Note: the PDK is modified. The flow below ran on IHP SG13G2 with a modified .lib file, in which the cells' delays, pin capacitances and power were randomly rescaled. The results are therefore not those of the original IHP SG13G2. The other PDK files (.lef, .gds, wire RC) are unchanged.

==> src/rtl/rgb_fade_ctrl.sv <==
// RGB duty sequencer feeding three PWM drivers: accepts a target colour and either
// loads it at once or fades each channel toward it by at most STEP every TICK_DIV clocks.
module rgb_fade_ctrl #(
  parameter int TICK_DIV = 256,
  parameter int STEP     = 1
) (
  input  logic       clk,
  input  logic       rst,
  input  logic       tgt_valid,
  output logic       tgt_ready,
  input  logic [7:0] tgt_r,
  input  logic [7:0] tgt_g,
  input  logic [7:0] tgt_b,
  input  logic       fade_en,
  output logic [7:0] duty_r,
  output logic [7:0] duty_g,
  output logic [7:0] duty_b,
  output logic       busy,
  output logic       done
);

  localparam int              CNT_W    = (TICK_DIV > 1) ? $clog2(TICK_DIV) : 1;
  localparam logic [CNT_W-1:0] CNT_LAST = CNT_W'(TICK_DIV - 1);
  localparam logic [8:0]       STEP_9   = 9'(STEP);

  typedef enum logic {
    IDLE = 1'b0,
    FADE = 1'b1
  } state_t;

  state_t           state_q, state_d;
  logic [7:0]       duty_r_q, duty_g_q, duty_b_q;
  logic [7:0]       duty_r_d, duty_g_d, duty_b_d;
  logic [7:0]       tgt_r_q, tgt_g_q, tgt_b_q;
  logic [7:0]       tgt_r_d, tgt_g_d, tgt_b_d;
  logic [CNT_W-1:0] cnt_q, cnt_d;
  logic             done_q, done_d;

  logic [7:0]       nxt_r, nxt_g, nxt_b;
  logic             accept;
  logic             already_there;
  logic             step_edge;
  logic             fade_complete;

  // Moves cur toward tgt by at most STEP; 9-bit differences keep it from wrapping or overshooting.
  function automatic logic [7:0] step_toward(input logic [7:0] cur, input logic [7:0] tgt);
    logic [8:0] diff;
    logic [8:0] res;
    diff = 9'd0;
    res  = {1'b0, cur};
    if (cur < tgt) begin
      diff = {1'b0, tgt} - {1'b0, cur};
      res  = {1'b0, cur} + ((diff > STEP_9) ? STEP_9 : diff);
    end else if (cur > tgt) begin
      diff = {1'b0, cur} - {1'b0, tgt};
      res  = {1'b0, cur} - ((diff > STEP_9) ? STEP_9 : diff);
    end
    return res[7:0];
  endfunction

  assign tgt_ready = (state_q == IDLE) && !rst;
  assign busy      = (state_q == FADE);
  assign done      = done_q;
  assign duty_r    = duty_r_q;
  assign duty_g    = duty_g_q;
  assign duty_b    = duty_b_q;

  assign accept        = tgt_valid && tgt_ready;
  assign already_there = (tgt_r == duty_r_q) && (tgt_g == duty_g_q) && (tgt_b == duty_b_q);
  assign step_edge     = (cnt_q == CNT_LAST);

  assign nxt_r = step_toward(duty_r_q, tgt_r_q);
  assign nxt_g = step_toward(duty_g_q, tgt_g_q);
  assign nxt_b = step_toward(duty_b_q, tgt_b_q);

  assign fade_complete = (nxt_r == tgt_r_q) && (nxt_g == tgt_g_q) && (nxt_b == tgt_b_q);

  always_comb begin
    // NOTE: every signal gets a default before the case so no path leaves one unassigned (no latches).
    state_d  = state_q;
    duty_r_d = duty_r_q;
    duty_g_d = duty_g_q;
    duty_b_d = duty_b_q;
    tgt_r_d  = tgt_r_q;
    tgt_g_d  = tgt_g_q;
    tgt_b_d  = tgt_b_q;
    cnt_d    = cnt_q;
    done_d   = 1'b0;

    unique case (state_q)
      IDLE: begin
        if (accept) begin
          tgt_r_d = tgt_r;
          tgt_g_d = tgt_g;
          tgt_b_d = tgt_b;
          // A fade to the colour already shown collapses into an immediate load.
          if (!fade_en || already_there) begin
            duty_r_d = tgt_r;
            duty_g_d = tgt_g;
            duty_b_d = tgt_b;
            done_d   = 1'b1;
          end else begin
            state_d = FADE;
            cnt_d   = '0;
          end
        end
      end
      FADE: begin
        if (step_edge) begin
          cnt_d    = '0;
          duty_r_d = nxt_r;
          duty_g_d = nxt_g;
          duty_b_d = nxt_b;
          if (fade_complete) begin
            state_d = IDLE;
            done_d  = 1'b1;
          end
        end else begin
          cnt_d = cnt_q + 1'b1;
        end
      end
      default: state_d = IDLE;
    endcase
  end

  always_ff @(posedge clk) begin
    // NOTE: sequential state uses non-blocking assignments so every register samples pre-edge values.
    if (rst) begin
      state_q  <= IDLE;
      duty_r_q <= 8'd0;
      duty_g_q <= 8'd0;
      duty_b_q <= 8'd0;
      tgt_r_q  <= 8'd0;
      tgt_g_q  <= 8'd0;
      tgt_b_q  <= 8'd0;
      cnt_q    <= '0;
      done_q   <= 1'b0;
    end else begin
      state_q  <= state_d;
      duty_r_q <= duty_r_d;
      duty_g_q <= duty_g_d;
      duty_b_q <= duty_b_d;
      tgt_r_q  <= tgt_r_d;
      tgt_g_q  <= tgt_g_d;
      tgt_b_q  <= tgt_b_d;
      cnt_q    <= cnt_d;
      done_q   <= done_d;
    end
  end

endmodule
==> config.mk <==
export PLATFORM = ihp-sg13g2
export DESIGN_NAME = rgb_fade_ctrl
export DESIGN_NICKNAME = d
export VERILOG_FILES = /design/src/rtl/rgb_fade_ctrl.sv
export SDC_FILE = /design/constraint.sdc
export NUM_CORES = 1
export LEC_CHECK = 0
export BUFFER_PORTS_ARGS = -buffer_cell sg13g2_buf_4
export CAP_MARGIN = 10
export CELL_PAD_IN_SITES_DETAIL_PLACEMENT = 0
export CELL_PAD_IN_SITES_GLOBAL_PLACEMENT = 1
export CORE_UTILIZATION = 47
export CTS_CLUSTER_DIAMETER = 150
export DETAILED_ROUTE_END_ITERATION = 10
export GPL_TIMING_DRIVEN = 0
export LIB_FILES = /design/modified/sg13g2_stdcell_typ_1p20V_25C.lib
export PLACE_DENSITY = 0.93
export SLEW_MARGIN = 40
export SYNTH_ARGS = -nofsm -noshare
export SYNTH_HDL_FRONTEND = slang
export SYNTH_SLANG_ARGS = --single-unit
==> constraint.sdc <==
create_clock -name clk -period 3.28 [get_ports clk]
set_input_delay 0.492 -clock clk [delete_from_list [all_inputs] [get_ports clk]]
set_output_delay 0.492 -clock clk [all_outputs]
set_load 0.02 [all_outputs]
==> ihp-sg13g2_excerpts/config.mk <==
# Some lines of ihp-sg13g2/config.mk
# A value set with ?= is a default, which the design's own settings replace.
export DONT_USE_CELLS += \
sg13g2_lgcp_1 \
sg13g2_sighold \
sg13g2_slgcp_1 \
sg13g2_dfrbp_2
export CORE_MARGIN ?= 17.5
export PLACE_DENSITY ?= 0.65
export MIN_ROUTING_LAYER    ?= Metal2
export MAX_ROUTING_LAYER    ?= Metal5
==> ihp-sg13g2_excerpts/tech.lef <==
# Some lines of ihp-sg13g2/lef/sg13g2_tech.lef
LAYER Metal2
  TYPE ROUTING ;
  DIRECTION VERTICAL ;
  PITCH 0.48 ;
  WIDTH 0.20 ;
END Metal2
LAYER Metal3
  TYPE ROUTING ;
  DIRECTION HORIZONTAL ;
  PITCH 0.42 ;
  WIDTH 0.20 ;
END Metal3
LAYER Metal4
  TYPE ROUTING ;
  DIRECTION VERTICAL ;
  PITCH 0.48 ;
  WIDTH 0.20 ;
END Metal4
LAYER Metal5
  TYPE ROUTING ;
  DIRECTION HORIZONTAL ;
  PITCH 0.42 ;
  WIDTH 0.20 ;
END Metal5
# Some lines of ihp-sg13g2/lef/sg13g2_stdcell.lef
SITE CoreSite
  CLASS CORE ;
  SIZE 0.48 BY 3.78 ;
END CoreSite
==> ihp-sg13g2_excerpts/setRC.tcl <==
# Some lines of ihp-sg13g2/setRC.tcl
# Resistance in kohm and capacitance in pF, per um of wire. Final timing uses extracted values instead.
set_layer_rc -layer Metal2 -resistance 2.53519E-03 -capacitance 1.69121E-04
set_layer_rc -layer Metal3 -resistance 1.54329E-03 -capacitance 1.82832E-04
set_layer_rc -layer Metal4 -resistance 6.31424E-04 -capacitance 1.66454E-04
set_layer_rc -layer Metal5 -resistance 6.84051E-04 -capacitance 8.57431E-05
set_wire_rc -signal -resistance 2.07259E-03 -capacitance 1.73072E-04
set_wire_rc -clock -resistance 2.48603E-03 -capacitance 1.44812E-04
==> ihp-sg13g2_excerpts/modified/cells.lib <==
/* Modified .lib (not the original IHP SG13G2 values) */
/* Excerpt of the modified library that the flow read. Cells: for some kinds of gate, the type with
   the most total area after synthesis of the first run. It also covers part of the worst setup path
   after synthesis of the first run. Some of that path's arcs have their delay table, with only the
   index points near the path's slews and loads. Of an arc's conditions, only those that set its
   delay on the path are kept. Further tables are examples, with their first few index points only.
   Other cells, attributes and tables are omitted. */
/* /design/modified/sg13g2_stdcell_typ_1p20V_25C.lib (modified) */
library (sg13g2_stdcell_typ_1p20V_25C) {
  delay_model : table_lookup;
  capacitive_load_unit (1,pf);
  leakage_power_unit : "1pW";
  time_unit : "1ns";
  voltage_unit : "1V";
  nom_voltage : 1.2;
  power_lut_template (POWER_7x7ds1) {
    variable_1 : input_transition_time;
    variable_2 : total_output_net_capacitance;
  }
  lu_table_template (TIMING_DELAY_7x7ds1) {
    variable_1 : input_net_transition;
    variable_2 : total_output_net_capacitance;
  }
  power_lut_template (passive_POWER_7x1ds1) {
    variable_1 : input_transition_time;
  }
  cell (sg13g2_a21oi_1) {
    area : 9.072;
    cell_leakage_power : 60.6728;
    pin (Y) {
      direction : "output";
      function : "!((A1*A2)+B1)";
      internal_power () {
        related_pin : "B1";
        rise_power (POWER_7x7ds1) {
          index_1 ("0.0186, 0.0966, 0.174");
          index_2 ("0.001, 0.0234, 0.039");
          values ( \
            "0.00187406, 0.00224798, 0.00221348", \
            "0.00182439, 0.00204001, 0.00208015", \
            "0.00195308, 0.00197604, 0.00202576" \
          );
        }
      }
    }
    pin (A1) {
      direction : "input";
      capacitance : 0.00325503;
      rise_capacitance : 0.00322479;
      fall_capacitance : 0.00328527;
    }
    pin (A2) {
      direction : "input";
      capacitance : 0.00329345;
      rise_capacitance : 0.00334349;
      fall_capacitance : 0.00324341;
    }
    pin (B1) {
      direction : "input";
      capacitance : 0.00310855;
      rise_capacitance : 0.0031847;
      fall_capacitance : 0.00303241;
    }
  }
  cell (sg13g2_a22oi_1) {
    area : 10.8486;
    pin (Y) {
      direction : "output";
      function : "!((A1*A2)+(B1*B2))";
      timing () {
        related_pin : "A2";
        timing_sense : negative_unate;
        timing_type : combinational;
        when : "(A1 * B1)";
        cell_rise (TIMING_DELAY_7x7ds1) {
          index_1 ("0.0186, 0.0966, 0.174");
          index_2 ("0.001, 0.0234");
          values ( \
            "0.0804227, 0.251743", \
            "0.119783, 0.295996", \
            "0.144422, 0.333143" \
          );
        }
      }
    }
    pin (A1) {
      direction : "input";
      capacitance : 0.0033519;
      rise_capacitance : 0.00332702;
      fall_capacitance : 0.00337678;
    }
    pin (A2) {
      direction : "input";
      capacitance : 0.00334335;
      rise_capacitance : 0.00339882;
      fall_capacitance : 0.00328788;
    }
    pin (B1) {
      direction : "input";
      capacitance : 0.0032809;
      rise_capacitance : 0.00342905;
      fall_capacitance : 0.00313276;
    }
    pin (B2) {
      direction : "input";
      capacitance : 0.00325662;
      rise_capacitance : 0.00332509;
      fall_capacitance : 0.00318816;
    }
  }
  cell (sg13g2_and2_1) {
    area : 9.072;
    cell_leakage_power : 68.805;
    pin (X) {
      direction : "output";
      function : "(A*B)";
    }
    pin (A) {
      direction : "input";
      capacitance : 0.00213575;
      rise_capacitance : 0.00213727;
      fall_capacitance : 0.00213422;
    }
    pin (B) {
      direction : "input";
      capacitance : 0.00213034;
      rise_capacitance : 0.00217518;
      fall_capacitance : 0.0020855;
    }
  }
  cell (sg13g2_and4_1) {
    area : 14.5152;
    pin (X) {
      direction : "output";
      function : "(A*B*C*D)";
      timing () {
        related_pin : "D";
        timing_sense : positive_unate;
        timing_type : combinational;
        cell_rise (TIMING_DELAY_7x7ds1) {
          index_1 ("0.174, 0.3294, 0.6408");
          index_2 ("0.001, 0.0234");
          values ( \
            "0.218251, 0.31601", \
            "0.25486, 0.355764", \
            "0.309544, 0.416066" \
          );
        }
      }
    }
    pin (A) {
      direction : "input";
      capacitance : 0.00199061;
      rise_capacitance : 0.00197938;
      fall_capacitance : 0.00200184;
    }
    pin (B) {
      direction : "input";
      capacitance : 0.00209646;
      rise_capacitance : 0.00212542;
      fall_capacitance : 0.0020675;
    }
    pin (C) {
      direction : "input";
      capacitance : 0.0020926;
      rise_capacitance : 0.00212937;
      fall_capacitance : 0.00205582;
    }
    pin (D) {
      direction : "input";
      capacitance : 0.00209929;
      rise_capacitance : 0.00214399;
      fall_capacitance : 0.00205457;
    }
  }
  cell (sg13g2_buf_1) {
    area : 7.2576;
    cell_leakage_power : 69.4997;
    pin (X) {
      direction : "output";
      function : "A";
    }
    pin (A) {
      direction : "input";
      capacitance : 0.00221812;
      rise_capacitance : 0.00224688;
      fall_capacitance : 0.00218937;
    }
  }
  cell (sg13g2_buf_8) {
    area : 23.5872;
    pin (X) {
      direction : "output";
      function : "A";
      timing () {
        related_pin : "A";
        timing_sense : positive_unate;
        timing_type : combinational;
        cell_rise (TIMING_DELAY_7x7ds1) {
          index_1 ("0.0186, 0.0966, 0.174");
          index_2 ("0.001, 0.1872");
          values ( \
            "0.0720728, 0.166037", \
            "0.120845, 0.216327", \
            "0.152576, 0.25059" \
          );
        }
      }
    }
    pin (A) {
      direction : "input";
      capacitance : 0.00839446;
      rise_capacitance : 0.00853467;
      fall_capacitance : 0.00825427;
    }
  }
  cell (sg13g2_dfrbpq_1) {
    area : 48.9888;
    cell_leakage_power : 505.411;
    pin (Q) {
      direction : "output";
      function : "IQ";
      timing () {
        related_pin : "CLK";
        timing_sense : non_unate;
        timing_type : rising_edge;
        cell_rise (TIMING_DELAY_7x7ds1) {
          index_1 ("0.0186, 0.0966, 0.174");
          index_2 ("0.0234, 0.039, 0.0648");
          values ( \
            "0.270298, 0.323144, 0.410825", \
            "0.316836, 0.369823, 0.457068", \
            "0.348005, 0.400979, 0.48821" \
          );
        }
      }
    }
    pin (CLK) {
      direction : "input";
      capacitance : 0.00249271;
      rise_capacitance : 0.00267242;
      fall_capacitance : 0.00228306;
      internal_power () {
        rise_power (passive_POWER_7x1ds1) {
          index_1 ("0.0186, 0.0966, 0.174");
          values ( \
            "0.00740136, 0.00714254, 0.00716022" \
          );
        }
      }
    }
    pin (D) {
      direction : "input";
      capacitance : 0.00127766;
      rise_capacitance : 0.00126858;
      fall_capacitance : 0.00128675;
    }
    pin (RESET_B) {
      direction : "input";
      capacitance : 0.00457799;
      rise_capacitance : 0.00458693;
      fall_capacitance : 0.00457054;
    }
    ff (IQ,IQN) {
      clear : "RESET_B'";
      clocked_on : "CLK";
      next_state : "D";
    }
  }
  cell (sg13g2_inv_1) {
    area : 5.4432;
    cell_leakage_power : 41.5821;
    pin (Y) {
      direction : "output";
      function : "!(A)";
      timing () {
        related_pin : "A";
        timing_sense : negative_unate;
        timing_type : combinational;
        cell_rise (TIMING_DELAY_7x7ds1) {
          index_1 ("0.0186, 0.0966");
          index_2 ("0.001, 0.0234");
          values ( \
            "0.0236494, 0.0976314", \
            "0.0458084, 0.146486" \
          );
        }
      }
    }
    pin (A) {
      direction : "input";
      capacitance : 0.00295347;
      rise_capacitance : 0.00300678;
      fall_capacitance : 0.00290018;
    }
  }
  cell (sg13g2_mux2_1) {
    area : 18.144;
    cell_leakage_power : 216.778;
    pin (X) {
      direction : "output";
      function : "(!S*A0)+(S*A1)";
      timing () {
        related_pin : "A0";
        timing_sense : positive_unate;
        timing_type : combinational;
        cell_rise (TIMING_DELAY_7x7ds1) {
          index_1 ("0.0186, 0.0966, 0.174");
          index_2 ("0.001, 0.0234");
          values ( \
            "0.0800954, 0.151691", \
            "0.1161, 0.188033", \
            "0.1406, 0.213439" \
          );
        }
      }
    }
    pin (A0) {
      direction : "input";
      capacitance : 0.00239127;
      rise_capacitance : 0.00242779;
      fall_capacitance : 0.00235475;
    }
    pin (A1) {
      direction : "input";
      capacitance : 0.00248076;
      rise_capacitance : 0.00251713;
      fall_capacitance : 0.0024444;
    }
    pin (S) {
      direction : "input";
      capacitance : 0.00434327;
      rise_capacitance : 0.00438307;
      fall_capacitance : 0.00430347;
    }
  }
  cell (sg13g2_nand2b_1) {
    area : 9.072;
    cell_leakage_power : 88.7464;
    pin (Y) {
      direction : "output";
      function : "!(!A_N*B)";
      timing () {
        related_pin : "A_N";
        timing_sense : positive_unate;
        timing_type : combinational;
        cell_rise (TIMING_DELAY_7x7ds1) {
          index_1 ("0.0186, 0.0966");
          index_2 ("0.001, 0.0234");
          values ( \
            "0.0656333, 0.148129", \
            "0.107656, 0.190871" \
          );
        }
      }
    }
    pin (A_N) {
      direction : "input";
      capacitance : 0.00239913;
      rise_capacitance : 0.00243115;
      fall_capacitance : 0.00236712;
    }
    pin (B) {
      direction : "input";
      capacitance : 0.00323715;
      rise_capacitance : 0.00336377;
      fall_capacitance : 0.00311053;
    }
  }
  cell (sg13g2_nor2_1) {
    area : 7.2576;
    cell_leakage_power : 63.0219;
    pin (Y) {
      direction : "output";
      function : "!(A+B)";
    }
    pin (A) {
      direction : "input";
      capacitance : 0.00270621;
      rise_capacitance : 0.00268084;
      fall_capacitance : 0.00273157;
    }
    pin (B) {
      direction : "input";
      capacitance : 0.00259796;
      rise_capacitance : 0.00266357;
      fall_capacitance : 0.00253235;
    }
  }
  cell (sg13g2_nor3_2) {
    area : 16.3296;
    pin (Y) {
      direction : "output";
      function : "!(A+B+C)";
      timing () {
        related_pin : "C";
        timing_sense : negative_unate;
        timing_type : combinational;
        cell_fall (TIMING_DELAY_7x7ds1) {
          index_1 ("0.0186, 0.0966");
          index_2 ("0.001, 0.0468, 0.078");
          values ( \
            "0.0376952, 0.129067, 0.188533", \
            "0.0746317, 0.208913, 0.273275" \
          );
        }
      }
    }
    pin (A) {
      direction : "input";
      capacitance : 0.00512612;
      rise_capacitance : 0.00506758;
      fall_capacitance : 0.00518467;
    }
    pin (B) {
      direction : "input";
      capacitance : 0.0051191;
      rise_capacitance : 0.00511763;
      fall_capacitance : 0.00512056;
    }
    pin (C) {
      direction : "input";
      capacitance : 0.00495895;
      rise_capacitance : 0.0051114;
      fall_capacitance : 0.00480648;
    }
  }
  cell (sg13g2_o21ai_1) {
    area : 9.072;
    cell_leakage_power : 59.5208;
    pin (Y) {
      direction : "output";
      function : "!((A1+A2)*B1)";
      timing () {
        related_pin : "A1";
        timing_sense : negative_unate;
        timing_type : combinational;
        cell_fall (TIMING_DELAY_7x7ds1) {
          index_1 ("0.0186, 0.0966");
          index_2 ("0.001, 0.0234");
          values ( \
            "0.0797094, 0.24318", \
            "0.125925, 0.303675" \
          );
        }
      }
      internal_power () {
        related_pin : "B1";
        rise_power (POWER_7x7ds1) {
          index_1 ("0.0186, 0.0966, 0.174");
          index_2 ("0.001, 0.0234");
          values ( \
            "0.00176066, 0.00229458", \
            "0.00160122, 0.0020492", \
            "0.00175537, 0.00189881" \
          );
        }
      }
    }
    pin (A1) {
      direction : "input";
      capacitance : 0.00337155;
      rise_capacitance : 0.00346418;
      fall_capacitance : 0.00327892;
    }
    pin (A2) {
      direction : "input";
      capacitance : 0.0033406;
      rise_capacitance : 0.00352754;
      fall_capacitance : 0.00315366;
    }
    pin (B1) {
      direction : "input";
      capacitance : 0.00320963;
      rise_capacitance : 0.00329962;
      fall_capacitance : 0.00311964;
    }
  }
  cell (sg13g2_or3_1) {
    area : 12.7008;
    cell_leakage_power : 95.0999;
    pin (X) {
      direction : "output";
      function : "(A+B+C)";
      timing () {
        related_pin : "A";
        timing_sense : positive_unate;
        timing_type : combinational;
        cell_fall (TIMING_DELAY_7x7ds1) {
          index_1 ("0.0186, 0.0966, 0.174, 0.3294");
          index_2 ("0.001, 0.0234");
          values ( \
            "0.219392, 0.34305", \
            "0.263955, 0.387869", \
            "0.295065, 0.42093", \
            "0.340926, 0.472111" \
          );
        }
      }
    }
    pin (A) {
      direction : "input";
      capacitance : 0.00280177;
      rise_capacitance : 0.00281319;
      fall_capacitance : 0.00279035;
    }
    pin (B) {
      direction : "input";
      capacitance : 0.00272984;
      rise_capacitance : 0.00276953;
      fall_capacitance : 0.00269015;
    }
    pin (C) {
      direction : "input";
      capacitance : 0.00259533;
      rise_capacitance : 0.00269934;
      fall_capacitance : 0.00249132;
    }
  }
  cell (sg13g2_tiehi) {
    area : 7.2576;
    cell_leakage_power : 52.2595;
    pin (L_HI) {
      direction : "output";
      function : "1";
    }
  }
  cell (sg13g2_xnor2_1) {
    area : 14.5152;
    pin (Y) {
      direction : "output";
      function : "!(A^B)";
      timing () {
        related_pin : "B";
        timing_sense : positive_unate;
        timing_type : combinational;
        when : "A";
        cell_fall (TIMING_DELAY_7x7ds1) {
          index_1 ("0.0966, 0.174");
          index_2 ("0.001, 0.0234, 0.039");
          values ( \
            "0.179847, 0.341884, 0.452331", \
            "0.215814, 0.379853, 0.490261" \
          );
        }
      }
    }
    pin (A) {
      direction : "input";
      capacitance : 0.00646506;
      rise_capacitance : 0.00650323;
      fall_capacitance : 0.00642689;
    }
    pin (B) {
      direction : "input";
      capacitance : 0.00585156;
      rise_capacitance : 0.00587605;
      fall_capacitance : 0.00582706;
    }
  }
  cell (sg13g2_xor2_1) {
    area : 14.5152;
    cell_leakage_power : 127.524;
    pin (X) {
      direction : "output";
      function : "(A^B)";
    }
    pin (A) {
      direction : "input";
      capacitance : 0.00660706;
      rise_capacitance : 0.0066857;
      fall_capacitance : 0.00652841;
    }
    pin (B) {
      direction : "input";
      capacitance : 0.00590595;
      rise_capacitance : 0.00599929;
      fall_capacitance : 0.00581262;
    }
  }
}
Results with the modified .lib:
# Use of the excerpt's cells after synthesis of the first run

Instances and area:

| cell type                     | number | total area (µm²) |
|---|---|---|
| dfrbpq_1                      | 58     | 2841.4 |
| o21ai_1                       | 90     | 816.5 |
| a21oi_1                       | 74     | 671.3 |
| nand2b_1                      | 68     | 616.9 |
| nor2_1                        | 62     | 450.0 |
| xor2_1                        | 30     | 435.5 |
| buf_1                         | 43     | 312.1 |
| and2_1                        | 24     | 217.7 |
| buf_8                         | 8      | 188.7 |
| a22oi_1                       | 15     | 162.7 |
| inv_1                         | 29     | 157.9 |
| mux2_1                        | 8      | 145.2 |
| xnor2_1                       | 10     | 145.2 |
| or3_1                         | 11     | 139.7 |
| nor3_2                        | 7      | 114.3 |
| and4_1                        | 5      | 72.6 |
| tiehi                         | 1      | 7.3 |
| types not in the excerpt (23) | 357    | 3721.3 |
| total                         | 900    | 11216.1 |

# Worst setup path after synthesis of the first run, arc by arc

No wires, ideal clock.

Path type: register to register
Launch clock arrival: 0.0000 ns

Arc by arc:

| cell type | pins   | transitions | input transition (ns) | fanout | load (pF) | arc delay (ns) | output arrival (ns) |
|---|---|---|---|---|---|---|---|
| dfrbpq_1  | CLK->Q | rise->rise  | 0.0000                | 2      | 0.0370    | 0.3052         | 0.3052 |
| buf_16    | A->X   | rise->rise  | 0.1922                | 8      | 0.0286    | 0.1650         | 0.4702 |
| nor2b_2   | B_N->Y | rise->rise  | 0.0381                | 4      | 0.0169    | 0.2325         | 0.7028 |
| nor3_2    | B->Y   | rise->fall  | 0.1614                | 2      | 0.0072    | 0.1340         | 0.8368 |
| or3_2     | C->X   | fall->fall  | 0.0856                | 3      | 0.0097    | 0.3135         | 1.1503 |
| a22oi_1   | A2->Y  | fall->rise  | 0.0858                | 1      | 0.0085    | 0.1734         | 1.3237 |
| buf_8     | A->X   | rise->rise  | 0.1679                | 9      | 0.0265    | 0.1635         | 1.4872 |
| o21ai_1   | A1->Y  | rise->fall  | 0.0433                | 3      | 0.0120    | 0.1772         | 1.6643 |
| xnor2_1   | B->Y   | fall->fall  | 0.1675                | 1      | 0.0028    | 0.2259         | 1.8902 |
| or3_1     | A->X   | fall->fall  | 0.1042                | 2      | 0.0054    | 0.2912         | 2.1815 |
| nor4_1    | B->Y   | fall->rise  | 0.0689                | 1      | 0.0021    | 0.2422         | 2.4237 |
| and4_1    | D->X   | rise->rise  | 0.1846                | 1      | 0.0051    | 0.2387         | 2.6624 |
| nor3_2    | C->Y   | rise->fall  | 0.0587                | 1      | 0.0013    | 0.0574         | 2.7198 |

Arrival: 2.7198 ns
Required time: 3.1257 ns
Setup slack: 0.4059 ns

Results with the modified .lib:
==> results of run 1 <==
-- flip-flops by register name, indices dropped and copies added (netlist names) --
| signal | cells |
|---|---|
| busy | 1 |
| cnt_q | 8 |
| done | 1 |
| duty_b | 8 |
| duty_g | 8 |
| duty_r | 8 |
| tgt_b_q | 8 |
| tgt_g_q | 8 |
| tgt_r_q | 8 |
-- cell usage in the layout (no fill, tap or decap), types with 15 or more instances in the layout --
cell / count
buf_1: 157
o21ai_1: 90
buf_4: 78
a21oi_1: 70
nand2b_1: 67
nand2_1: 62
tiehi: 58
nor2_1: 56
dfrbpq_1: 53
nor3_1: 46
buf_2: 42
nor2b_1: 39
nand3_1: 32
a21o_1: 30
xor2_1: 30
inv_1: 29
and2_1: 24
nand4_1: 22
a221oi_1: 21
buf_16: 17
a22oi_1: 15
-- layout make-up --
cell class / instances / area [um2] / area share (%)
buffer: 84 / 953 / 6.49
clock buffer: 23 / 804 / 5.48
inverter: 29 / 158 / 1.08
multi-input combinational: 727 / 7480 / 51.0
sequential: 58 / 2850 / 19.4
tie: 58 / 421 / 2.87
timing repair buffer: 202 / 2010 / 13.7
-- worst paths after layout --
check                                                to  slack [ps]  cells past startpoint
worst max-delay path                    done$_SDFF_PP0_          30                     15
worst min-delay path            tgt_r_q[1]$_SDFFE_PP0P_         330                      3
worst max register to register          done$_SDFF_PP0_          30                     15
worst min register to register  tgt_b_q[0]$_SDFFE_PP0P_         440                      2
-- kinds of logic (layout without fill, tap and decap cells) --
kind of cell    Yosys count  in the layout
other cells               1             58
simple gates            447            447
compound gates          232            232
buf+inv                 114            338
mux                       8              8
flops                    58             58
xor+xnor                 40             40
-- power groups by stage --
stage / clock network [mW] / registers, mW / logic, mW
after floorplan: 0 / 0.693 / 0.362
after global placement: 0 / 0.691 / 0.524
after detailed placement: 0 / 0.692 / 0.547
after CTS: 1.04 / 0.685 / 0.581
after global routing: 1.08 / 0.688 / 0.710
final: 1.03 / 0.686 / 0.656
-- metal layers --
| metal | global-route usage, % | part of all wire, % | up-vias |
|---|---|---|---|
| Metal3 | 19.0 | 42 | 571 |
| Metal1 | - | - | 3688 |
| Metal5 | 0 | 0.49 | - |
| Metal4 | 1.34 | 12 | 25 |
| Metal2 | 31.0 | 45 | 3541 |
-- worst max-delay path: stages, from the launching register on --
cell and delay (ps):
dfrbpq_2 260, buf_4 140, buf_4 160, nand2b_2 110, a221oi_1 220, buf_2 180
nand2_1 80, a221oi_1 300, buf_2 220, buf_1 110, a221oi_1 150, nor4_2 310
o21ai_1 310, nor3_2 240, nand4_1 190, nand2_1 120
-- repair_timing --
action | in CTS | in global routing
pin swaps | 19 | 54
setup endpoints to repair | 26 | 29
gates resized for setup | 20 | 65
setup buffers | 53 | 49
==> flow_summary_export.csv, run 1 <==
group,metric,value,unit
outcome,status,"complete, but fails checks",
outcome,violations,"max-fanout violations",
grt,grt_start_max_net_pins,17,
logic_synthesis,ys_warn_count,1,
floorplan,core.rowCount,40,
power_and_ir_drop,power_density,161,nW/um2
clock_network,numCtsBuffers,17,
clock_network,clock-sinks,58,
logic_synthesis,syn-cell-area,11200,um2
drt,vias_per_cell,6.63,
sta,fin_skew,12.3,ps
power_and_ir_drop,power,2.37,mW
layout,fin_nets,1205,
logic_synthesis,yosys.area_share.simple,37.4,%
clock_network,clock-root-buffer,"buf_8",
logic_synthesis,synth-xor-area-share,5.18,%
logic_synthesis,synth_top_area_share,25.3,%
power_and_ir_drop,pwr-share-comb,27.7,%
setup_path,start_kind,"flip-flop",
floorplan,die_width,189,um
drt,metal3WireLength,14300,um
floorplan,ios,55,
logic_synthesis,synth_compound_area_share,21.1,%
layout,fin_cells,1181,
grt,grt_pass1_wl,50600,um
grt,grt_pass1_vias,7329,
sta,drv_fanout,1,
layout,antenna_cells,0,
drt,firstDrtPassIters,5,
min_path,hold_class,"in -> reg",
grt,antenna_found_initial,0,
drt,wl_per_cell,28.7,um
drt,routed_wl,33900,um
sta,hold_viol,0,
sta,fmax,0.308,GHz
power_and_ir_drop,irDropWorstVdd,0.00877,V
sta,holdWs,335,ps
clock_network,path_clk_slew,40,ps
clock_network,cts_tree,"done",
logic_synthesis,avgSynthCellArea,12.5,um2
clock_network,clockBufferDepth,2,
sta,setup_ws,31.1,ps
drt,num_vias,7825,
sta,slew_headroom,68.2,%
placed_design,place_area,12800,um2
logic_synthesis,yosys-top-cells-count,"90 x o21ai_1, 74 x a21oi_1, 68 x nand2b_1",
power_and_ir_drop,leakagePower,519,nW
logic_synthesis,synthMuxAreaShare,1.29,%
placed_design,placed_cells_incl_taps,1064,
logic_synthesis,synth_top_area_cell,"dfrbpq_1",
clock_network,htree_levels,4,
setup_path,critPathCaptureType,"flip-flop",
floorplan,fp.dieH,189,um
power_and_ir_drop,switchingPower,0.710,mW
layout,final_util,63.0,%
floorplan,die_area,35900,um2
logic_synthesis,synth-seq-cells,58,
layout,area_growth,30.8,%
grt,grt_overflow,0,
clock_network,clk_latency,410,ps
logic_synthesis,yosysMostFrequentCell,"o21ai_1",
logic_synthesis,synth_comb_area_leader,"simple AND/OR/NAND/NOR gates",
logic_synthesis,synth_cell_types,40,
logic_synthesis,synth-main-ff-cell,"dfrbpq_1",
power_and_ir_drop,p_int,1.66,mW
power_and_ir_drop,sw_frac_of_total,30.0,%
sta,setup_viol,0,
floorplan,core_area,23300,um2
placed_design,place.port_buffers,53,
layout,drive_gt1_share,17.9,%
clock_network,hold_buffers,0,
logic_synthesis,syn_inst,900,
drt,dr_wl_metal4,4180,um
layout,fin_area,14700,um2
drt,drtAntennaViolNets,0,
setup_path,crit_required,3520,ps
drt,route.detailed.drc,0,
sta,finalCritPeriodShare,99.1,%
drt,wl_metal2,15300,um
sta,fin_crit,3250,ps
setup_path,path_class,"reg -> reg",
grt,track_usage,12.5,%
logic_synthesis,ys_seq_area_share,25.3,%
flow_run,drv_cap,0,
placed_design,gp_congestion,0.553,
setup_path,r2r_start,"duty_b[2]$_SDFFE_PP0P_",
logic_synthesis,ys_top_cells_by_area,"dfrbpq_1 25%, o21ai_1 7.3%, a21oi_1 6.0%",
layout,nFillCells,1290,
sta,fin_tns_setup,0,ps
sta,final_max_slew_viol_count,0,
sta,tightest_slew,797,ps
drt,drt_iter0_drc,711,
min_path,min_from,"tgt_r[1]",
power_and_ir_drop,p_seq_share,29.0,%
setup_path,crit_start,"duty_b[2]$_SDFFE_PP0P_",
floorplan,start_util,48.1,%
placed_design,place_ws,-529,ps
setup_path,critPathArrivalTime,3480,ps
floorplan,tap_cells,0,
placed_design,hpwl,25600,um
setup_path,cp_max_fo,8,
sta,rsz0062_at_grt,"true",
power_and_ir_drop,clock_power_share,43.3,%
(Power assumes the default switching activity.)
==> run 2, diff against run 1 <==
--- a/config.mk
+++ b/config.mk
@@ -5,6 +5,8 @@
 export SDC_FILE = /design/constraint.sdc
 export NUM_CORES = 1
 export LEC_CHECK = 0
+export ABC_AREA = 1
+export ABC_CLOCK_PERIOD_IN_PS = 3280
 export BUFFER_PORTS_ARGS = -buffer_cell sg13g2_buf_4
 export CAP_MARGIN = 10
 export CELL_PAD_IN_SITES_DETAIL_PLACEMENT = 0
@@ -14,7 +16,7 @@
 export DETAILED_ROUTE_END_ITERATION = 10
 export GPL_TIMING_DRIVEN = 0
 export LIB_FILES = /design/modified/sg13g2_stdcell_typ_1p20V_25C.lib
-export PLACE_DENSITY = 0.93
+export PLACE_DENSITY = 0.95
 export SLEW_MARGIN = 40
 export SYNTH_ARGS = -nofsm -noshare
 export SYNTH_HDL_FRONTEND = slang
Results with the modified .lib:
==> run 2 against run 1 <==
  * The run still ends with max-fanout violations unresolved
  * Die area fell by 8.7%
  * Clock-buffer cell count unchanged
  * Global-route usage fell by 2.3 points
  * Sequential share of layout area rose by 3.1 points
  * Synthesized cell count fell by 5.2%
  * Clock power barely moved
  * Critical endpoint is now busy$_SDFF_PP0_
  * Fmax up 3.0%
==> flow_summary_export.csv, run 2 <==
group,metric,value,unit
outcome,status,"complete, but fails checks",
outcome,violations,"max-fanout violations",
layout,final_cell_mix,"208 x nand2_1, 96 x inv_1, 77 x nand2_2, 76 x nand3_1, 71 x buf_1",
floorplan,start_util,48.0,%
layout,area_growth,26.3,%
setup_path,crit_family,"simple AND/OR/NAND/NOR gates",
clock_network,cts_tree,"done",
clock_network,hold_buffers,0,
drt,drtAntennaViolNets,0,
drt,dr_wl_metal4,1540,um
sta,drv_fanout,1,
setup_path,cp.depth,27,
logic_synthesis,yosysMostFrequentCell,"nand2_1",
logic_synthesis,synth_top_area_share,28.3,%
grt,grt_pass1_wl,37700,um
sta,fin_skew,3.00,ps
layout,fin_nets,1068,
placed_design,place_area,11400,um2
floorplan,die_area,32800,um2
setup_path,cp_max_fo,8,
setup_path,critPathArrivalTime,3400,ps
grt,grt_start_max_net_pins,17,
clock_network,clock-root-buffer,"buf_8",
sta,tightest_slew,414,ps
floorplan,core_area,20900,um2
sta,finalCritPeriodShare,96.1,%
sta,hold_viol,0,
drt,wl_per_cell,23.8,um
clock_network,htree_levels,4,
placed_design,gp_congestion,0.508,
layout,multi_input_area,5820,um2
drt,drt_iter0_drc,442,
layout,drive_gt1_share,23.3,%
setup_path,r2r_start,"duty_r[0]$_SDFFE_PP0P_",
power_and_ir_drop,power_density,197,nW/um2
drt,vias_per_cell,5.62,
setup_path,path_class,"reg -> reg",
logic_synthesis,syn-cell-area,10000,um2
floorplan,ios,55,
clock_network,numCtsBuffers,17,
min_path,hold_class,"in -> reg",
logic_synthesis,synth-main-ff-cell,"dfrbpq_1",
floorplan,tap_cells,0,
setup_path,r2r_end,"busy$_SDFF_PP0_",
drt,routed.top_layer,"Metal5",
sta,fmax,0.317,GHz
logic_synthesis,ys_top_cells_by_area,"dfrbpq_1 28%, nand2_1 17%, nand3_1 6.9%",
grt,antenna_found_initial,0,
grt,grt_overflow,0,
drt,routed_wl,24900,um
drt,num_vias,5868,
logic_synthesis,synth_comb_area_leader,"simple AND/OR/NAND/NOR gates",
placed_design,hpwl,19900,um
logic_synthesis,ys_warn_count,1,
setup_path,critPathCaptureType,"flip-flop",
logic_synthesis,synthMuxAreaShare,0,%
power_and_ir_drop,irDropWorstVdd,0.00459,V
placed_design,place.port_buffers,54,
drt,metal3WireLength,11500,um
logic_synthesis,yosys.area_share.simple,36.8,%
clock_network,clockBufferDepth,2,
floorplan,die_width,181,um
setup_path,rrSetupSlack,130,ps
layout,final_common_cell,"nand2_1",
clock_network,clock-sinks,58,
logic_synthesis,avgSynthCellArea,11.8,um2
floorplan,core.rowCount,38,
drt,firstDrtPassIters,5,
logic_synthesis,syn_inst,853,
setup_path,crit_start,"duty_r[0]$_SDFFE_PP0P_",
sta,slew_headroom,83.5,%
sta,final_max_slew_viol_count,0,
grt,grt_pass1_vias,5750,
drt,wl_metal2,11800,um
logic_synthesis,synth_compound_area_share,14.2,%
flow_run,drv_cap,0,
setup_path,cp_slowest_cell,"nand4_1",
sta,fin_crit,3150,ps
logic_synthesis,synth_top_area_cell,"dfrbpq_1",
power_and_ir_drop,leakagePower,491,nW
logic_synthesis,ys_seq_area_share,28.3,%
setup_path,rr_worst_depth,27,
logic_synthesis,synth-seq-cells,58,
setup_path,start_kind,"flip-flop",
drt,route.detailed.drc,0,
setup_path,critPathMostFrequentCell,"nand2_1",
layout,antenna_cells,0,
logic_synthesis,yosys-top-cells-count,"234 x nand2_1, 98 x inv_1, 76 x nand3_1",
layout,final_util,60.6,%
setup_path,endpoint,"busy$_SDFF_PP0_",
clock_network,clk_latency,390,ps
setup_path,critPathMaxStageDelay,270,ps
sta,fin_tns_setup,0,ps
floorplan,fp.dieH,181,um
layout,fin_area,12700,um2
sta,setup_viol,0,
grt,track_usage,10.2,%
setup_path,crit_required,3530,ps
layout,nFillCells,1228,
layout,seq_area,2850,um2
clock_network,path_clk_slew,40,ps
logic_synthesis,synth-xor-area-share,5.50,%
setup_path,crit_buf_inv,4,
logic_synthesis,synth_cell_types,29,
sta,holdWs,375,ps
## run 2: worst min-delay path by stage
| stage | depth (start not counted) | slack (ps) | endpoint | startpoint |
|---|---|---|---|---|
| floorplan | 2 | 360 | tgt_b_q[5]$_SDFFE_PP0P_ | tgt_b_q[5]$_SDFFE_PP0P_ |
| global placement | 2 | 370 | tgt_b_q[7]$_SDFFE_PP0P_ | tgt_b_q[7]$_SDFFE_PP0P_ |
| detailed placement | 2 | 380 | tgt_b_q[7]$_SDFFE_PP0P_ | tgt_b_q[7]$_SDFFE_PP0P_ |
| CTS | 3 | 360 | tgt_r_q[3]$_SDFFE_PP0P_ | tgt_r[3] |
| global route | 3 | 380 | tgt_r_q[4]$_SDFFE_PP0P_ | tgt_r[4] |
| finish | 3 | 380 | tgt_r_q[3]$_SDFFE_PP0P_ | tgt_r[3] |
## run 2: power by group
group | internal, mW | total [mW] | switching [mW]
logic | 0.289 | 0.779 | 0.490
clock network | 0.732 | 1.01 | 0.282
registers | 0.676 | 0.699 | 0.0233
## run 2: worst reg2reg max path, stage by stage, from the launching register on
cell	delay (ps)
dfrbpq_1	250
buf_8	130
nand2_1	90
nand2_2	70
nand2_2	80
nand2_1	70
nand2_2	90
nand2_2	70
nand2_1	90
nand2_1	80
nand2_1	70
nand2_1	60
nand2_1	100
nand3_1	90
buf_4	150
nand4_1	270
nand2_1	160
nand2_1	100
nand2_1	80
nand2_2	90
inv_1	50
nand3_1	100
nor2_2	130
nand2_2	90
nor2_2	150
nand3_1	170
nand2_1	90
inv_1	40
## run 2: per-stage QoR
step	setup WS (ps)	std cells	total power, mW
3_5_place_dp	-236	985	1.42
2_1_floorplan	624	910	1.21
6_report	127	1044	2.49
4_1_cts	-2.78	1008	2.44
3_3_place_gp	89.2	964	1.40
5_1_grt	-133	1044	2.62
## run 2: cells by family after synthesis
logic type / count (synthesis)
buf+inv: 171
compound gates: 147
simple gates: 438
other cells: 1
flops: 58
xor+xnor: 38
## run 2: repair_timing
item                       4_1_cts  5_1_grt
gates resized for setup          2       53
pin swaps                        0       41
setup endpoints to repair       10       17
setup buffers                    0       37
## run 2: cell type report
type	instances	share of cell area, %
multi-input cells	623	45.9
tie cells	58	3.32
plain buffers	41	5.67
inverters	129	6.42
repair buffers	112	9.77
flip-flops and latches	58	22.5
clock buffers	23	6.35
## run 2: per-layer routing
metal   vias up  track usage (%)
Metal5        -                0
Metal4        4            0.369
Metal3      211             17.2
Metal2     2597             23.8
Metal1     3056                -
==> run 3, diff against run 2 <==
--- a/config.mk
+++ b/config.mk
@@ -6,11 +6,12 @@
 export NUM_CORES = 1
 export LEC_CHECK = 0
 export ABC_AREA = 1
-export ABC_CLOCK_PERIOD_IN_PS = 3280
+export ABC_CLOCK_PERIOD_IN_PS = 3700
 export BUFFER_PORTS_ARGS = -buffer_cell sg13g2_buf_4
 export CAP_MARGIN = 10
 export CELL_PAD_IN_SITES_DETAIL_PLACEMENT = 0
 export CELL_PAD_IN_SITES_GLOBAL_PLACEMENT = 1
+export CORE_MARGIN = 25
 export CORE_UTILIZATION = 47
 export CTS_CLUSTER_DIAMETER = 150
 export DETAILED_ROUTE_END_ITERATION = 10
==> constraint.sdc (replaced) <==
create_clock -name clk -period 3.7 [get_ports clk]
set_input_delay 0.555 -clock clk [delete_from_list [all_inputs] [get_ports clk]]
set_output_delay 0.555 -clock clk [all_outputs]
set_load 0.02 [all_outputs]
Results with the modified .lib:
==> run 3 against run 2 <==
  * The run still ends with max-fanout violations unresolved
  * Worst hold slack improved by 19 ps
  * Global-route usage decreased by 1.4 points
  * Sequential share of layout area is 0.80 points higher
  * First-iteration DRC count is 19% lower
  * Final area is 3.8% lower
  * Register-to-register slack better by 240 ps
  * Via count is 4.2% lower
  * Routed wire length is 1.6% lower
  * Sequential power fell by 11%
  * Non-clock buffer count is 36 lower
  * Fmax decreased by 5.5%
  * Clock-buffer cell count did not move
  * Largest power group unchanged
  * Highest routed layer unchanged
==> flow_summary_export.csv, run 3 (synthesis gave the netlist of run 2 again) <==
group,metric,value,unit
clock_network,cts_setup_buffers,0,
placed_design,place.port_buffers,54,
layout,fin_nets,1032,
layout,multi_input_area,5660,um2
layout,antenna_cells,0,
sta,setup_viol,0,
sta,rsz0062_at_grt,"false",
layout,final_cell_mix,"234 x nand2_1, 98 x inv_1, 76 x nand3_1, 65 x a21oi_1, 60 x o21ai_1",
sta,fin_crit,3340,ps
sta,hold_viol,0,
layout,final_util,58.3,%
setup_path,crit_required,3930,ps
placed_design,hpwl,20100,um
min_path,hold_class,"reg -> reg",
grt,grt_start_max_net_pins,17,
clock_network,htree_levels,4,
setup_path,start_kind,"flip-flop",
setup_path,critPathCaptureType,"flip-flop",
clock_network,clock-root-buffer,"buf_8",
layout,seq_area,2840,um2
floorplan,fp.dieH,196,um
grt,grt_overflow,0,
setup_path,cp_max_fo,8,
sta,tightest_slew,408,ps
floorplan,tap_cells,0,
clock_network,numCtsBuffers,17,
drt,vias_per_cell,5.58,
sta,slew_headroom,83.7,%
outcome,status,"complete, but fails checks",
floorplan,die_area,38400,um2
power_and_ir_drop,power_density,177,nW/um2
clock_network,hold_buffers,0,
layout,final_common_cell,"nand2_1",
clock_network,clk_latency,400,ps
floorplan,start_util,48.0,%
sta,fin_tns_setup,0,ps
sta,fin_skew,11.0,ps
setup_path,path_class,"reg -> reg",
setup_path,critPathArrivalTime,3560,ps
clock_network,clock-sinks,58,
layout,nFillCells,1264,
floorplan,die_width,196,um
layout,drive_gt1_share,19.1,%
sta,finalCritPeriodShare,90.2,%
floorplan,ios,55,
drt,num_vias,5624,
sta,fmax,0.300,GHz
grt,grt_pass1_vias,5764,
drt,drt_iter0_drc,357,
drt,route.detailed.drc,0,
flow_run,drv_cap,0,
clock_network,ctsResizeCount,0,
floorplan,core_area,20900,um2
layout,area_growth,21.5,%
drt,drtAntennaViolNets,0,
sta,final_max_slew_viol_count,0,
outcome,violations,"max-fanout violations",
power_and_ir_drop,irDropWorstVdd,0.00514,V
drt,routed_wl,24500,um
grt,track_usage,8.72,%
grt,grt_pass1_wl,37600,um
grt,antenna_found_initial,0,
power_and_ir_drop,leakagePower,511,nW
drt,wl_per_cell,24.3,um
floorplan,core.rowCount,38,
sta,drv_fanout,1,
clock_network,clockBufferDepth,2,
placed_design,gp_congestion,0.498,
drt,firstDrtPassIters,4,
clock_network,path_clk_slew,40,ps
setup_path,rrSetupSlack,360,ps
clock_network,cts_tree,"done",
[run 3: area by class of cell]
type | count | share of cell area (%)
Clock buffer | 23 | 6.60
Buffer | 42 | 5.84
Sequential cell | 58 | 23.3
Inverter | 129 | 6.58
Timing Repair Buffer | 75 | 7.70
Tie cell | 58 | 3.46
Multi-Input combinational cell | 623 | 46.5
[run 3: power breakdown]
group / switching, mW / internal [mW] / total (mW)
clock: 0.251 / 0.650 / 0.902
combinational: 0.407 / 0.231 / 0.638
sequential: 0.0201 / 0.598 / 0.619
total: 0.678 / 1.48 / 2.16
[run 3: final timing paths]
kind | to | start | cells after the start
min | tgt_b_q[5]$_SDFFE_PP0P_ | tgt_b_q[5]$_SDFFE_PP0P_ | 2
max reg2reg | duty_r[7]$_SDFFE_PP0P_ | duty_g[7]$_SDFFE_PP0P_ | 15
min reg2reg | tgt_b_q[5]$_SDFFE_PP0P_ | tgt_b_q[5]$_SDFFE_PP0P_ | 2
max | duty_r[7]$_SDFFE_PP0P_ | duty_g[7]$_SDFFE_PP0P_ | 15
[run 3: metal layers]
| layer | GRT usage (%) | wire length (um) | vias to the layer above |
|---|---|---|---|
| Metal3 | 14.6 | 11200 | 157 |
| Metal4 | 0.445 | 1370 | 2 |
| Metal1 | - | - | 2989 |
| Metal5 | 0 | 5 | - |
| Metal2 | 20.5 | 11900 | 2476 |
[run 3: critical path, stage by stage, from the launching register on]
cell and delay [ps]:
dfrbpq_1 270, buf_1 220, xnor2_1 240, nand4_1 250
nor4_1 310, nand2_1 130, o21ai_1 270, nand2_1 150
nand2_1 120, nand2_2 180, inv_2 150, buf_2 170
buf_1 270, o21ai_1 170, a21o_1 190, a21oi_1 90
[run 3: per-stage QoR]
| stage | setup WS [ps] | instances | instance area, um2 | power, mW | hold WS [ps] |
|---|---|---|---|---|---|
| after floorplan | 1040 | 910 | 10400 | 1.08 | 356 |
| after detailed placement | 130 | 985 | 11400 | 1.25 | 381 |
| after CTS | 337 | 1008 | 12200 | 2.17 | 395 |
| after global placement | 443 | 964 | 11200 | 1.24 | 372 |
| after global routing | 53.9 | 1008 | 12200 | 2.28 | 394 |
| final | 364 | 1008 | 12200 | 2.16 | 394 |
